==> src/rtl/hash_pkg.sv <==
// Shared types and constants for the byte-hash sequencer and its round counter.
package hash_pkg;

  typedef enum logic [2:0] {
    IDLE,
    CLEAR,
    WAIT_BYTE,
    ROUND,
    FINAL,
    DONE
  } hash_seq_state_e;

  localparam logic [31:0] HASH_IV              = 32'h3FA1EF23;
  localparam int          ROUND_IDX_W          = 3;
  localparam int          DEFAULT_ROUNDS       = 8;
  localparam int          DEFAULT_FINAL_ROUNDS = 8;

  // Terminal round index for a round count in 1..8.
  function automatic logic [ROUND_IDX_W-1:0] lastRoundIdx(input int rounds);
    return ROUND_IDX_W'(rounds - 1);
  endfunction

endpackage

==> src/rtl/hash_sequencer_if.sv <==
// Byte-stream handshake plus the control/status wires to the hash datapath.
interface hash_sequencer_if;
  import hash_pkg::*;

  logic                   in_valid;
  logic [7:0]             in_data;
  logic                   in_last;
  logic                   in_ready;
  logic [7:0]             dp_B;
  logic                   dp_start;
  logic                   dp_validate_input;
  logic                   dp_switch_operation;
  logic                   dp_validate_R_h;
  logic [ROUND_IDX_W-1:0] dp_R_i;
  logic                   dp_case_R_c_zero;

  // The sequencer side: consumes the byte stream, drives the datapath.
  modport slave (
    input  in_valid, in_data, in_last, dp_case_R_c_zero,
    output in_ready, dp_B, dp_start, dp_validate_input,
           dp_switch_operation, dp_validate_R_h, dp_R_i
  );

  // The environment side: message source plus datapath.
  modport master (
    output in_valid, in_data, in_last, dp_case_R_c_zero,
    input  in_ready, dp_B, dp_start, dp_validate_input,
           dp_switch_operation, dp_validate_R_h, dp_R_i
  );

endinterface

==> src/rtl/hash_round_counter.sv <==
// Round index counter with clear/enable; terminal count depends on message vs finalisation phase.
module hash_round_counter
  import hash_pkg::*;
#(
  parameter int ROUNDS       = DEFAULT_ROUNDS,
  parameter int FINAL_ROUNDS = DEFAULT_FINAL_ROUNDS
) (
  input  logic                   clock,
  input  logic                   rstn,
  input  logic                   clear_i,
  input  logic                   enable_i,
  input  logic                   finalPhase_i,
  output logic [ROUND_IDX_W-1:0] count_o,
  output logic                   terminal_o
);

  localparam logic [ROUND_IDX_W-1:0] ROUND_LAST = lastRoundIdx(ROUNDS);
  localparam logic [ROUND_IDX_W-1:0] FINAL_LAST = lastRoundIdx(FINAL_ROUNDS);

  logic [ROUND_IDX_W-1:0] count_q;

  // Clear wins over enable so the FSM can restart the count on the terminal cycle.
  always_ff @(posedge clock or negedge rstn) begin
    if (!rstn) begin
      count_q <= '0;
    end else if (clear_i) begin
      count_q <= '0;
    end else if (enable_i) begin
      count_q <= count_q + ROUND_IDX_W'(1);
    end
  end

  assign count_o    = count_q;
  assign terminal_o = (count_q == (finalPhase_i ? FINAL_LAST : ROUND_LAST));

endmodule

==> src/rtl/hash_sequencer.sv <==
// Control FSM for the 32-bit byte-hash datapath: byte intake, mixing rounds, length finalisation.
// Optional HASH_SEQ_PERF_EN adds perf_bytes/perf_cycles message counters.
module hash_sequencer
  import hash_pkg::*;
#(
  parameter int ROUNDS       = DEFAULT_ROUNDS,
  parameter int FINAL_ROUNDS = DEFAULT_FINAL_ROUNDS
) (
  input  logic             clock,
  input  logic             rstn,
  input  logic             start,
  hash_sequencer_if.slave  bus,
  output logic             busy,
  output logic             done,
  output logic             err_len
`ifdef HASH_SEQ_PERF_EN
  ,
  output logic [31:0]      perf_bytes,
  output logic [31:0]      perf_cycles
`endif
);

  hash_seq_state_e        state_q, state_d;
  logic                   lastByte_q, lastByte_d;
  logic                   errLen_q, errLen_d;
  logic                   roundClear, roundEnable, roundTerminal;
  logic [ROUND_IDX_W-1:0] roundCount;

  hash_round_counter #(
    .ROUNDS       (ROUNDS),
    .FINAL_ROUNDS (FINAL_ROUNDS)
  ) u_round_counter (
    .clock        (clock),
    .rstn         (rstn),
    .clear_i      (roundClear),
    .enable_i     (roundEnable),
    .finalPhase_i (state_q == FINAL),
    .count_o      (roundCount),
    .terminal_o   (roundTerminal)
  );

  always_ff @(posedge clock or negedge rstn) begin
    if (!rstn) begin
      state_q    <= IDLE;
      lastByte_q <= 1'b0;
      errLen_q   <= 1'b0;
    end else begin
      state_q    <= state_d;
      lastByte_q <= lastByte_d;
      errLen_q   <= errLen_d;
    end
  end

  always_comb begin
    state_d                 = state_q;
    lastByte_d              = lastByte_q;
    errLen_d                = errLen_q;
    roundClear              = 1'b0;
    roundEnable             = 1'b0;
    bus.in_ready            = 1'b0;
    bus.dp_B                = 8'h00;
    bus.dp_start            = 1'b0;
    bus.dp_validate_input   = 1'b0;
    bus.dp_switch_operation = 1'b0;
    bus.dp_validate_R_h     = 1'b0;
    bus.dp_R_i              = '0;
    done                    = 1'b0;
    busy                    = (state_q != IDLE);

    case (state_q)
      IDLE: begin
        if (start) begin
          state_d = CLEAR;
        end
      end
      CLEAR: begin
        bus.dp_start = 1'b1;
        errLen_d     = 1'b0;
        roundClear   = 1'b1;
        state_d      = WAIT_BYTE;
      end
      WAIT_BYTE: begin
        bus.in_ready = 1'b1;
        if (bus.in_valid) begin
          roundClear = 1'b1;
          // A saturated length counter cannot absorb another byte: drop it and finalise.
          if (bus.dp_case_R_c_zero) begin
            bus.dp_B              = bus.in_data;
            bus.dp_validate_input = 1'b1;
            lastByte_d            = bus.in_last;
            state_d               = ROUND;
          end else begin
            errLen_d = 1'b1;
            state_d  = FINAL;
          end
        end
      end
      ROUND: begin
        bus.dp_validate_R_h = 1'b1;
        bus.dp_R_i          = roundCount;
        roundEnable         = 1'b1;
        if (roundTerminal) begin
          roundClear = 1'b1;
          state_d    = lastByte_q ? FINAL : WAIT_BYTE;
        end
      end
      FINAL: begin
        bus.dp_validate_R_h     = 1'b1;
        bus.dp_switch_operation = 1'b1;
        bus.dp_R_i              = roundCount;
        roundEnable             = 1'b1;
        if (roundTerminal) begin
          roundClear = 1'b1;
          state_d    = DONE;
        end
      end
      DONE: begin
        done    = 1'b1;
        state_d = IDLE;
      end
      default: begin
        state_d = IDLE;
      end
    endcase
  end

  assign err_len = errLen_q;

`ifdef HASH_SEQ_PERF_EN
  logic [31:0] perfBytes_q, perfCycles_q;

  // perf_cycles starts at 1 so the CLEAR cycle itself is included in the count.
  always_ff @(posedge clock or negedge rstn) begin
    if (!rstn) begin
      perfBytes_q  <= '0;
      perfCycles_q <= '0;
    end else if (state_q == CLEAR) begin
      perfBytes_q  <= '0;
      perfCycles_q <= 32'd1;
    end else begin
      if (bus.dp_validate_input && (perfBytes_q != '1)) begin
        perfBytes_q <= perfBytes_q + 32'd1;
      end
      if ((state_q != IDLE) && (perfCycles_q != '1)) begin
        perfCycles_q <= perfCycles_q + 32'd1;
      end
    end
  end

  assign perf_bytes  = perfBytes_q;
  assign perf_cycles = perfCycles_q;
`endif

endmodule

==> src/flat_wrapper.sv <==
// flat-port wrapper written by rule: the top's interface ports become plain ports
module hash_sequencer_flat import hash_pkg::*;
#(
  parameter int ROUNDS       = DEFAULT_ROUNDS,
  parameter int FINAL_ROUNDS = DEFAULT_FINAL_ROUNDS
)
  (clock, rstn, start, busy, done, err_len, bus_in_valid, bus_in_data, bus_in_last, bus_dp_case_R_c_zero, bus_in_ready, bus_dp_B, bus_dp_start, bus_dp_validate_input, bus_dp_switch_operation, bus_dp_validate_R_h, bus_dp_R_i);
  hash_sequencer_if bus_i ();
  input  logic clock;
  input  logic rstn;
  input  logic start;
  output logic busy;
  output logic done;
  output logic err_len;
  input wire logic [$bits(bus_i.in_valid)-1:0] bus_in_valid;
  input wire logic [$bits(bus_i.in_data)-1:0] bus_in_data;
  input wire logic [$bits(bus_i.in_last)-1:0] bus_in_last;
  input wire logic [$bits(bus_i.dp_case_R_c_zero)-1:0] bus_dp_case_R_c_zero;
  output wire logic [$bits(bus_i.in_ready)-1:0] bus_in_ready;
  output wire logic [$bits(bus_i.dp_B)-1:0] bus_dp_B;
  output wire logic [$bits(bus_i.dp_start)-1:0] bus_dp_start;
  output wire logic [$bits(bus_i.dp_validate_input)-1:0] bus_dp_validate_input;
  output wire logic [$bits(bus_i.dp_switch_operation)-1:0] bus_dp_switch_operation;
  output wire logic [$bits(bus_i.dp_validate_R_h)-1:0] bus_dp_validate_R_h;
  output wire logic [$bits(bus_i.dp_R_i)-1:0] bus_dp_R_i;
  assign bus_i.in_valid = bus_in_valid;
  assign bus_i.in_data = bus_in_data;
  assign bus_i.in_last = bus_in_last;
  assign bus_i.dp_case_R_c_zero = bus_dp_case_R_c_zero;
  assign bus_in_ready = bus_i.in_ready;
  assign bus_dp_B = bus_i.dp_B;
  assign bus_dp_start = bus_i.dp_start;
  assign bus_dp_validate_input = bus_i.dp_validate_input;
  assign bus_dp_switch_operation = bus_i.dp_switch_operation;
  assign bus_dp_validate_R_h = bus_i.dp_validate_R_h;
  assign bus_dp_R_i = bus_i.dp_R_i;
  hash_sequencer #(.ROUNDS(ROUNDS), .FINAL_ROUNDS(FINAL_ROUNDS)) u_core (.clock(clock), .rstn(rstn), .start(start), .bus(bus_i), .busy(busy), .done(done), .err_len(err_len));
endmodule
==> config.mk <==
export PLATFORM = ihp-sg13g2
export DESIGN_NAME = hash_sequencer_flat
export DESIGN_NICKNAME = d
export VERILOG_FILES = /design/src/rtl/hash_pkg.sv /design/src/rtl/hash_sequencer_if.sv /design/src/rtl/hash_round_counter.sv /design/src/rtl/hash_sequencer.sv /design/src/flat_wrapper.sv
export SDC_FILE = /design/constraint.sdc
export NUM_CORES = 1
export LEC_CHECK = 0
export BUFFER_PORTS_ARGS = -buffer_cell sg13g2_buf_2
export CAP_MARGIN = 10
export CORE_AREA = 20 20 83 86
export CTS_CLUSTER_DIAMETER = 30
export DETAILED_ROUTE_END_ITERATION = 7
export DIE_AREA = 0 0 103 106
export PLACE_DENSITY = 0.55
export SYNTH_ARGS = -nofsm -noshare
export SYNTH_HDL_FRONTEND = slang
export SYNTH_HIERARCHICAL = 1
export SYNTH_SLANG_ARGS = --single-unit
==> constraint.sdc <==
create_clock -name clock -period 1.29 [get_ports clock]
set_input_delay 0.0645 -clock clock [delete_from_list [all_inputs] [get_ports clock]]
set_output_delay 0.0645 -clock clock [all_outputs]
set_load 0.02 [all_outputs]
==> summary.txt, run 1 <==
Outcome
  • Status: complete, no violations

Clock tree
  • TritonCTS Buffers: 3
  • Post-CTS sizing: 0
  • Clock-pin slew on the worst setup and hold paths: 0.05 ns
  • Number of H-tree levels: 1
  • Root Driver: buf_2
  • Clock sink count: 8
  • Clock Latency Late Sink: 0.15 ns
  • Clock Path Buffers: 2
  • Hold Buf Count CTS: 0
  • Post-CTS Setup Bufs: 0
  • CTS tree: built

Timing
  • Final Hold Slack: 0.102 ns
  • Worst-margin pin slew: 0.180 ns
  • Clock skew: 0.00254 ns
  • Max-slew headroom: 92.8%
  • Final Hold Viols: 0
  • TNS Setup: 0 ns
  • Max-fanout violation count: 0
  • Fmax: 872 MHz
  • Final period util: 88.9%
  • RSZ-0062 raised after global routing: no
  • Final Setup Violations: 0
  • Worst setup margin: 0.143 ns
  • Min Tclk post-route: 1.15 ns
  • Max-slew violation count: 0

GRT
  • Vias in the first global route: 546
  • Antenna violations before repair: 0
  • Metal2 Track Usage GR: 7.31%
  • Global-route wire length before repair: 3.66 mm
  • Total gr overflow: 0
  • Metal3 usage: 5.66%
  • Global-route track usage on Metal4: 0%
  • Pin count of the biggest net entering global routing: 9
  • GR peak layer: Metal2
  • Tot GR Track Use: 3.19%

Synthesis
  • #FFs+latches synth: 8
  • Most common flop cell mapped by yosys: dfrbpq_1
  • Average size of a mapped cell: 14.3 um^2
  • Syn Nets: 82
  • Commonest cells post-synth: and2_1 (15), dfrbpq_1 (8)
  • Ranking of synthesized cells by area: dfrbpq_1 (40%), and2_1 (14%), nand3_1 (4.7%)
  • Synth area leader: dfrbpq_1
  • Synth top area share: 40.3%
  • Synthesized instance count: 68
  • Synthesized area: 973 um^2
  • Synth warn: 5
  • Unique masters post-synth: 21
  • Top-count cell post-synth: and2_1
  • Sequential share of the synthesized area: 40.3%

Drt
  • Vias/cell: 5.08
  • Metal4 Wirelength: 3 um
  • DRC errors left: 0
  • ANT nets after route: 0
  • Drt first-iter violations: 27
  • Metal3 routed WL: 1.18 mm
  • DR pass1 iterations: 2
  • Drt wl/cell: 23.4 um
  • Final wirelength: 2.43 mm
  • Routed vias: 528
  • Metal2 wire length: 1.25 mm

Final layout
  • Layout fillers: 258
  • Multi-input logic area: 541 um^2
  • Diode count: 0
  • Area Growth Syn to Fin: 33.2%
  • Sequential cell area: 392 um^2
  • Layout Nets: 120
  • Share of layout cells above drive strength 1: 34.6%

Setup path
  • WP data arrival: 1.08 ns
  • Worst Setup End Kind: output pin
  • Setup Crit Path Kind: reg -> out
  • Crit-path max FO: 7
  • Worst EP required: 1.23 ns
  • Worst R2R Setup Slack: 0.23 ns
  • Critical Path Start Type: flop

Worst hold path
  • Hold WC Path Type: in -> reg

Floorplanning
  • Die ar.: 10,900 um^2
  • Cell row count: 16
  • I/O pin total: 33
  • Tapcells: 0
  • Initial core utilization: 25.8%
  • Die X: 103 um
  • Die height: 106 um
  • Core area: 3770 um^2

Place
  • Number of buffers added on ports: 32
  • Global placement routability congestion: 0.619
  • Pre-CTS WS: 0.266 ns
  • Post-DP HPWL: 2.09 mm

Power and ir drop
  • Power Density: 873 nW/um^2
  • VDD IR max: 0.00431 V
  • Lkg Pwr: 160 nW

Flow run
  • Max Cap Viol: 0
[critical path, stage by stage (launching register included)]
cell and delay [ns]:
dfrbpq_1 0.25, nand3_1 0.14, nor3_2 0.18, buf_1 0.16, and2_1 0.11, buf_2 0.10
[stage by stage]
| step | total power, W | util (%) | cells | cell area, um^2 |
|---|---|---|---|---|
| 4_1_cts | 0.00114 | 34.3 | 104 | 1300 |
| 2_1_floorplan | 0.000870 | - | 68 | 973 |
| 3_3_place_gp | 0.00104 | 33.6 | 101 | 1270 |
| 6_report | 0.00113 | 34.3 | 104 | 1300 |
| 5_1_grt | 0.00120 | 34.3 | 104 | 1300 |
| 3_5_place_dp | 0.00104 | 33.6 | 101 | 1270 |
[state kept, by name (all words and copies together), names as in the netlist]
name,cells
u_core/state_q,3
u_core/lastByte_q,1
u_core/err_len,1
u_core/u_round_counter/count_o,3
[where the power goes]
part / total, W / switching [W] / internal (W)
Combinational: 0.000490 / 0.000266 / 0.000223
Sequential: 0.000544 / 0.0000741 / 0.000470
Clock: 0.0000966 / 0.0000505 / 0.0000459
Total: 0.00113 / 0.000391 / 0.000739
[layout make-up]
cell class                      count  area share [%]
Multi-Input combinational cell     54            41.7
Sequential cell                     8            30.3
Timing Repair Buffer               36            24.6
Clock buffer                        3            2.10
Inverter                            3            1.26
[cells in the final DEF, fill, tap and decap left out]
cell	n
nand2b_1	3
nand3_1	5
a22oi_1	1
buf_2	35
dfrbpq_1	8
mux2_1	2
and3_1	2
a21o_1	2
buf_1	4
nor3_1	1
xor2_1	2
nor2_1	5
nor2b_1	5
and2_1	15
xnor2_1	1
a21oi_1	1
nand2_1	2
inv_1	3
a221oi_1	1
nor3_2	1
o21ai_1	5
[per-layer routing]
metal   share of wire, %  up-vias
Metal5                 0        -
Metal4              0.12        0
Metal3                48        2
Metal2                51      223
Metal1                 -      303
[logic make-up (layout without fill, tap and decap cells)]
group / after synthesis / count (layout) / share of synthesized area (%)
AOI/OAI and AO/OA: 10 / 10 / 10.8
xor gates and xnor gates: 3 / 3 / 4.48
buffers and inverters: 6 / 42 / 4.10
DFF: 8 / 8 / 40.3
muxes: 2 / 2 / 3.73
and+or+nand+nor: 39 / 39 / 36.6
[path summary, 6_finish.rpt]
kind	from	end	depth (start not counted)
worst max-delay path	u_core/state_q[1]$_DFFE_PN0P_	bus_dp_B[3]	5
min in group asynchronous	rstn	u_core/state_q[2]$_DFFE_PN0P_	1
max in group asynchronous	rstn	u_core/state_q[0]$_DFFE_PN0P_	1
worst min register to register	u_core/err_len$_DFFE_PN0P_	u_core/err_len$_DFFE_PN0P_	2
worst min-delay path	bus_in_last	u_core/lastByte_q$_DFFE_PN0P_	2
worst max register to register	u_core/state_q[1]$_DFFE_PN0P_	u_core/u_round_counter/count_o[2]$_DFFE_PN0P_	5
No activity file was read; power rests on OpenSTA's default activity.
==> run 2, diff against run 1 <==
--- a/config.mk
+++ b/config.mk
@@ -5,7 +5,7 @@
 export SDC_FILE = /design/constraint.sdc
 export NUM_CORES = 1
 export LEC_CHECK = 0
-export BUFFER_PORTS_ARGS = -buffer_cell sg13g2_buf_2
+export BUFFER_PORTS_ARGS = -buffer_cell sg13g2_buf_4
 export CAP_MARGIN = 10
 export CORE_AREA = 20 20 83 86
 export CTS_CLUSTER_DIAMETER = 30
==> run 2 against run 1 <==
- global-route usage is 0.32 points higher
- hold slack better by 0.0046 ns
- sequential power hardly changed
- cell count is 0.96% higher
- highest routed layer is now Metal3
- maximum frequency is 2.6% lower
- worst setup slack worse by 0.031 ns
- power is 6.4% higher
- largest power group is now combinational cells
- clock-buffer cell count stayed put
- clock power is 5.3% lower
- sequential share of layout area is 3.7 points lower
- sequential cell count stayed put
==> summary.txt, run 2 (synthesis results as in run 1) <==
Floorplanning
  • Cell row count: 16
  • Tapcells: 0
  • Die ar.: 10,900 um^2
  • Die height: 106 um
  • Core area: 3770 um^2
  • Die X: 103 um
  • I/O pin total: 33
  • Initial core utilization: 25.8%

Clock tree
  • Post-CTS Setup Bufs: 0
  • Clock Latency Late Sink: 0.15 ns
  • TritonCTS Buffers: 3
  • CTS tree: built
  • Hold Buf Count CTS: 0
  • Clock-pin slew on the worst setup and hold paths: 0.04 ns
  • Clock sink count: 8
  • Number of H-tree levels: 1
  • Clock Path Buffers: 2
  • Root Driver: buf_2
  • Post-CTS sizing: 0

Final layout
  • Most frequent cells in the layout: buf_4 (32), and2_1 (15), dfrbpq_1 (8)
  • Diode count: 0
  • Fin cells: 105
  • Sequential cell area: 392 um^2
  • Most common cell after layout, fill and taps aside: buf_4
  • Multi-input logic area: 541 um^2
  • Share of layout cells above drive strength 1: 34.3%
  • Layout fillers: 252
  • Layout Nets: 121
  • Area Growth Syn to Fin: 51.9%
  • Design area: 1480 um^2

Drt
  • Drt wl/cell: 24.6 um
  • DRC errors left: 0
  • Vias/cell: 4.96
  • Final wirelength: 2.59 mm
  • ANT nets after route: 0
  • Drt first-iter violations: 40
  • DR pass1 iterations: 2
  • Routed vias: 521

Setup path
  • Worst Setup End Kind: output pin
  • Worst EP required: 1.23 ns
  • WP data arrival: 1.11 ns
  • Crit path launch: u_core/state_q[1]$_DFFE_PN0P_
  • Worst R2R Setup Slack: 0.28 ns
  • Worst r2r src: u_core/state_q[1]$_DFFE_PN0P_
  • Critical path, cell by cell: nand3_1, nor3_2, buf_1, and2_1, buf_4
  • Buf+Inv Stages, Crit Path: 2
  • Critical Path Start Type: flop
  • Setup crit end: bus_dp_B[6]
  • Crit path max-delay family: simple AND/OR/NAND/NOR gates
  • Levels on crit path: 5
  • Worst R2R End: u_core/u_round_counter/count_o[2]$_DFFE_PN0P_
  • Reg2Reg Depth: 5
  • Setup Crit Path Kind: reg -> out
  • CP peak stage delay: 0.26 ns
  • CP max-delay cell: dfrbpq_1
  • Crit-path max FO: 8

Place
  • Placed Area: 1450 um^2
  • Post-DP HPWL: 2.28 mm
  • Cell count after placement: 102
  • Number of buffers added on ports: 32
  • Global placement routability congestion: 0.596

GRT
  • Vias in the first global route: 586
  • Pin count of the biggest net entering global routing: 9
  • Antenna violations before repair: 0
  • Global-route wire length before repair: 4.05 mm
  • Tot GR Track Use: 3.51%
  • Total gr overflow: 0

Timing
  • RSZ-0062 raised after global routing: no
  • Min Tclk post-route: 1.18 ns
  • Fmax: 849 MHz
  • Max-fanout violation count: 0
  • Max-slew headroom: 93.8%
  • Clock skew: 0.00105 ns
  • Final Setup Violations: 0
  • Max-slew violation count: 0
  • Final period util: 91.3%
  • Worst-margin pin slew: 0.156 ns
  • Final Hold Viols: 0
  • Final Hold Slack: 0.107 ns
  • TNS Setup: 0 ns

Power and ir drop
  • VDD IR max: 0.00502 V
  • Power Density: 814 nW/um^2
  • Overall Power: 0.00120 W
  • Lkg Pwr: 153 nW

Worst hold path
  • Hold wc startpoint: bus_in_last
  • Hold WC Path Type: in -> reg

Flow run
  • Max Cap Viol: 0

Outcome
  • Status: complete, no violations
-- run 2: layout make-up --
| type | count | area share [%] |
|---|---|---|
| Clock buffer | 3 | 1.84 |
| Sequential cell | 8 | 26.5 |
| Timing Repair Buffer | 37 | 33.9 |
| Inverter | 3 | 1.11 |
| Multi-Input combinational cell | 54 | 36.6 |
-- run 2: routing by layer --
layer | vias to the layer above | GRT usage (%) | routed length, um | part of all wire, %
Metal3 | 0 | 5.60 | 1170 | 45
Metal2 | 214 | 8.92 | 1410 | 55
Metal1 | 307 | - | - | -
Metal5 | - | 0 | 0 | 0
Metal4 | 0 | 0 | 0 | 0
-- run 2: worst min-delay path by stage --
| stage | end | slack [ns] | cells past startpoint |
|---|---|---|---|
| after floorplan | u_core/err_len$_DFFE_PN0P_ | 0.16 | 0 |
| after global placement | u_core/lastByte_q$_DFFE_PN0P_ | 0.26 | 2 |
| after detailed placement | u_core/lastByte_q$_DFFE_PN0P_ | 0.26 | 2 |
| after CTS | u_core/lastByte_q$_DFFE_PN0P_ | 0.10 | 2 |
| after global routing | u_core/lastByte_q$_DFFE_PN0P_ | 0.11 | 2 |
| final | u_core/lastByte_q$_DFFE_PN0P_ | 0.11 | 2 |
-- run 2: power breakdown --
part | switching (W) | internal [W]
logic | 0.000280 | 0.000288
registers | 0.0000728 | 0.000470
clock network | 0.0000456 | 0.0000458
total | 0.000398 | 0.000804
-- run 2: through the flow --
| stage | setup slack [ns] | util [%] |
|---|---|---|
| global placement | 0.261 | 38.4 |
| global route | 0.00355 | 39.1 |
| CTS | 0.0868 | 39.1 |
| floorplan | 0.275 | - |
| detailed placement | 0.268 | 38.4 |
| finish | 0.112 | 39.1 |
==> run 3, diff against run 2 <==
--- a/config.mk
+++ b/config.mk
@@ -7,11 +7,13 @@
 export LEC_CHECK = 0
 export BUFFER_PORTS_ARGS = -buffer_cell sg13g2_buf_4
 export CAP_MARGIN = 10
+export CELL_PAD_IN_SITES_DETAIL_PLACEMENT = 0
+export CELL_PAD_IN_SITES_GLOBAL_PLACEMENT = 1
 export CORE_AREA = 20 20 83 86
 export CTS_CLUSTER_DIAMETER = 30
 export DETAILED_ROUTE_END_ITERATION = 7
 export DIE_AREA = 0 0 103 106
-export PLACE_DENSITY = 0.55
+export PLACE_DENSITY = 0.69
 export SYNTH_ARGS = -nofsm -noshare
 export SYNTH_HDL_FRONTEND = slang
 export SYNTH_HIERARCHICAL = 1
==> run 3 against run 2 <==
- sequential power about the same
- sequential cell count unchanged
- routed wire length down 4.3%
- non-clock buffer count is the same
- combinational power decreased by 2%
- largest cell class unchanged
==> summary.txt, run 3 (synthesis results as in run 1) <==
Final layout
  • Share of layout cells above drive strength 1: 34.3%
  • Area Growth Syn to Fin: 51.9%
  • Diode count: 0
  • Layout Nets: 121
  • Layout fillers: 248
  • Most frequent cells in the layout: buf_4 (32), and2_1 (15), dfrbpq_1 (8)
  • Most common cell after layout, fill and taps aside: buf_4
  • Final core occ: 39.1%
  • Design area: 1480 um^2

Clock tree
  • Clock sink count: 8
  • Post-CTS Setup Bufs: 0
  • Clock Latency Late Sink: 0.15 ns
  • Clock Path Buffers: 2
  • CTS tree: built
  • Hold Buf Count CTS: 0
  • Post-CTS sizing: 0
  • TritonCTS Buffers: 3
  • Root Driver: buf_2
  • Number of H-tree levels: 1
  • Clock-pin slew on the worst setup and hold paths: 0.05 ns

Floorplanning
  • Core area: 3770 um^2
  • Die height: 106 um
  • Initial core utilization: 25.8%
  • Die ar.: 10,900 um^2
  • Tapcells: 0
  • Die X: 103 um
  • Cell row count: 16
  • I/O pin total: 33

Setup path
  • Worst r2r src: u_core/state_q[2]$_DFFE_PN0P_
  • Worst R2R Setup Slack: 0.30 ns
  • CP max-delay cell: dfrbpq_1
  • Reg2Reg Depth: 5
  • CP peak stage delay: 0.25 ns
  • Buf+Inv Stages, Crit Path: 2
  • Crit path max-delay family: simple AND/OR/NAND/NOR gates
  • Crit-path max FO: 8
  • Critical path, cell by cell: nand3_1, nor3_2, buf_1, and2_1, buf_4
  • Setup Crit Path Kind: reg -> out
  • Worst Setup End Kind: output pin
  • Worst EP required: 1.23 ns
  • WP data arrival: 1.10 ns
  • Worst R2R End: u_core/u_round_counter/count_o[2]$_DFFE_PN0P_
  • Critical Path Start Type: flop

Drt
  • Highest routed layer: Metal4
  • DR pass1 iterations: 2
  • Final wirelength: 2.47 mm
  • DRC errors left: 0
  • Vias/cell: 5.25
  • Metal4 Wirelength: 11 um
  • Drt first-iter violations: 30
  • Metal2 wire length: 1.18 mm
  • Routed vias: 551
  • Drt wl/cell: 23.6 um
  • Metal3 routed WL: 1.28 mm
  • ANT nets after route: 0

Power and ir drop
  • Register share of total power: 45.3%
  • Power Density: 813 nW/um^2
  • Logic gate share of total power: 46.5%
  • VDD IR max: 0.00582 V
  • Lkg Pwr: 153 nW
  • Internal power: 0.000804 W
  • Net Switching: 0.000396 W
  • Clock power share: 8.1%
  • Sw frac: 33.0%

Place
  • Post-DP HPWL: 2.13 mm
  • Placed Area: 1450 um^2
  • Global placement routability congestion: 0.624
  • Number of buffers added on ports: 32

Timing
  • Max-slew headroom: 93.2%
  • Fmax: 860 MHz
  • RSZ-0062 raised after global routing: no
  • Clock skew: 0.000736 ns
  • Worst-margin pin slew: 0.171 ns
  • Min Tclk post-route: 1.16 ns
  • Max-fanout violation count: 0
  • TNS Setup: 0 ns
  • Final Setup Violations: 0
  • Final Hold Viols: 0
  • Final period util: 90.2%
  • Max-slew violation count: 0

Worst hold path
  • Hold wc startpoint: bus_in_last
  • Hold path cells: 2
  • Hold WC Path Type: in -> reg
  • Hold EP: u_core/lastByte_q$_DFFE_PN0P_

GRT
  • Vias in the first global route: 581
  • Tot GR Track Use: 3.40%
  • Global-route wire length before repair: 3.92 mm
  • Pin count of the biggest net entering global routing: 9
  • Total gr overflow: 0
  • Antenna violations before repair: 0

Flow run
  • Max Cap Viol: 0

Outcome
  • Status: complete, no violations
run 3: cell counts in the layout (fill, tap and decap cells not counted):
Identical to the previous run, type by type.
run 3: metal layers:
layer   track usage [%]  vias to the layer above
Metal5                0                        -
Metal4                0                        0
Metal3             5.86                        2
Metal2             8.05                      244
Metal1                -                      305
run 3: final cells by class:
cell class	count	area, um^2	share of cell area [%]
multi-input cells	54	541	36.6
inverters	3	16.3	1.11
flip-flops and latches	8	392	26.5
repair buffers	37	501	33.9
clock buffers	3	27.2	1.84
run 3: stage by stage:
stage               power, W  hold slack [ns]  setup slack [ns]  cells
floorplan           0.000870            0.162             0.275     68
global placement     0.00112            0.261             0.304    102
detailed placement   0.00111            0.260             0.295    102
CTS                  0.00121           0.0985             0.115    105
global route         0.00128           0.0993            0.0163    105
finish               0.00120            0.102             0.127    105
run 3: how the worst max path moves through the flow:
stage | startpoint | end | slack (ns) | cells after the start
finish | u_core/state_q[1]$_DFFE_PN0P_ | bus_dp_B[6] | 0.13 | 5
global route | u_core/state_q[1]$_DFFE_PN0P_ | bus_dp_B[2] | 0.02 | 5
CTS | u_core/state_q[1]$_DFFE_PN0P_ | bus_dp_B[3] | 0.12 | 5
detailed placement | u_core/state_q[1]$_DFFE_PN0P_ | bus_dp_B[7] | 0.29 | 5
global placement | u_core/state_q[1]$_DFFE_PN0P_ | bus_dp_B[4] | 0.30 | 5
floorplan | u_core/state_q[2]$_DFFE_PN0P_ | u_core/u_round_counter/count_o[2]$_DFFE_PN0P_ | 0.28 | 6
run 3: power by group through the flow:
| stage | registers (W) | logic, W | clock network [W] |
|---|---|---|---|
| 5_1_grt | 0.000555 | 0.000613 | 0.000110 |
| 2_1_floorplan | 0.000518 | 0.000352 | 0 |
| 6_report | 0.000544 | 0.000558 | 0.0000976 |
| 4_1_cts | 0.000545 | 0.000568 | 0.000101 |
| 3_3_place_gp | 0.000548 | 0.000572 | 0 |
| 3_5_place_dp | 0.000549 | 0.000565 | 0 |
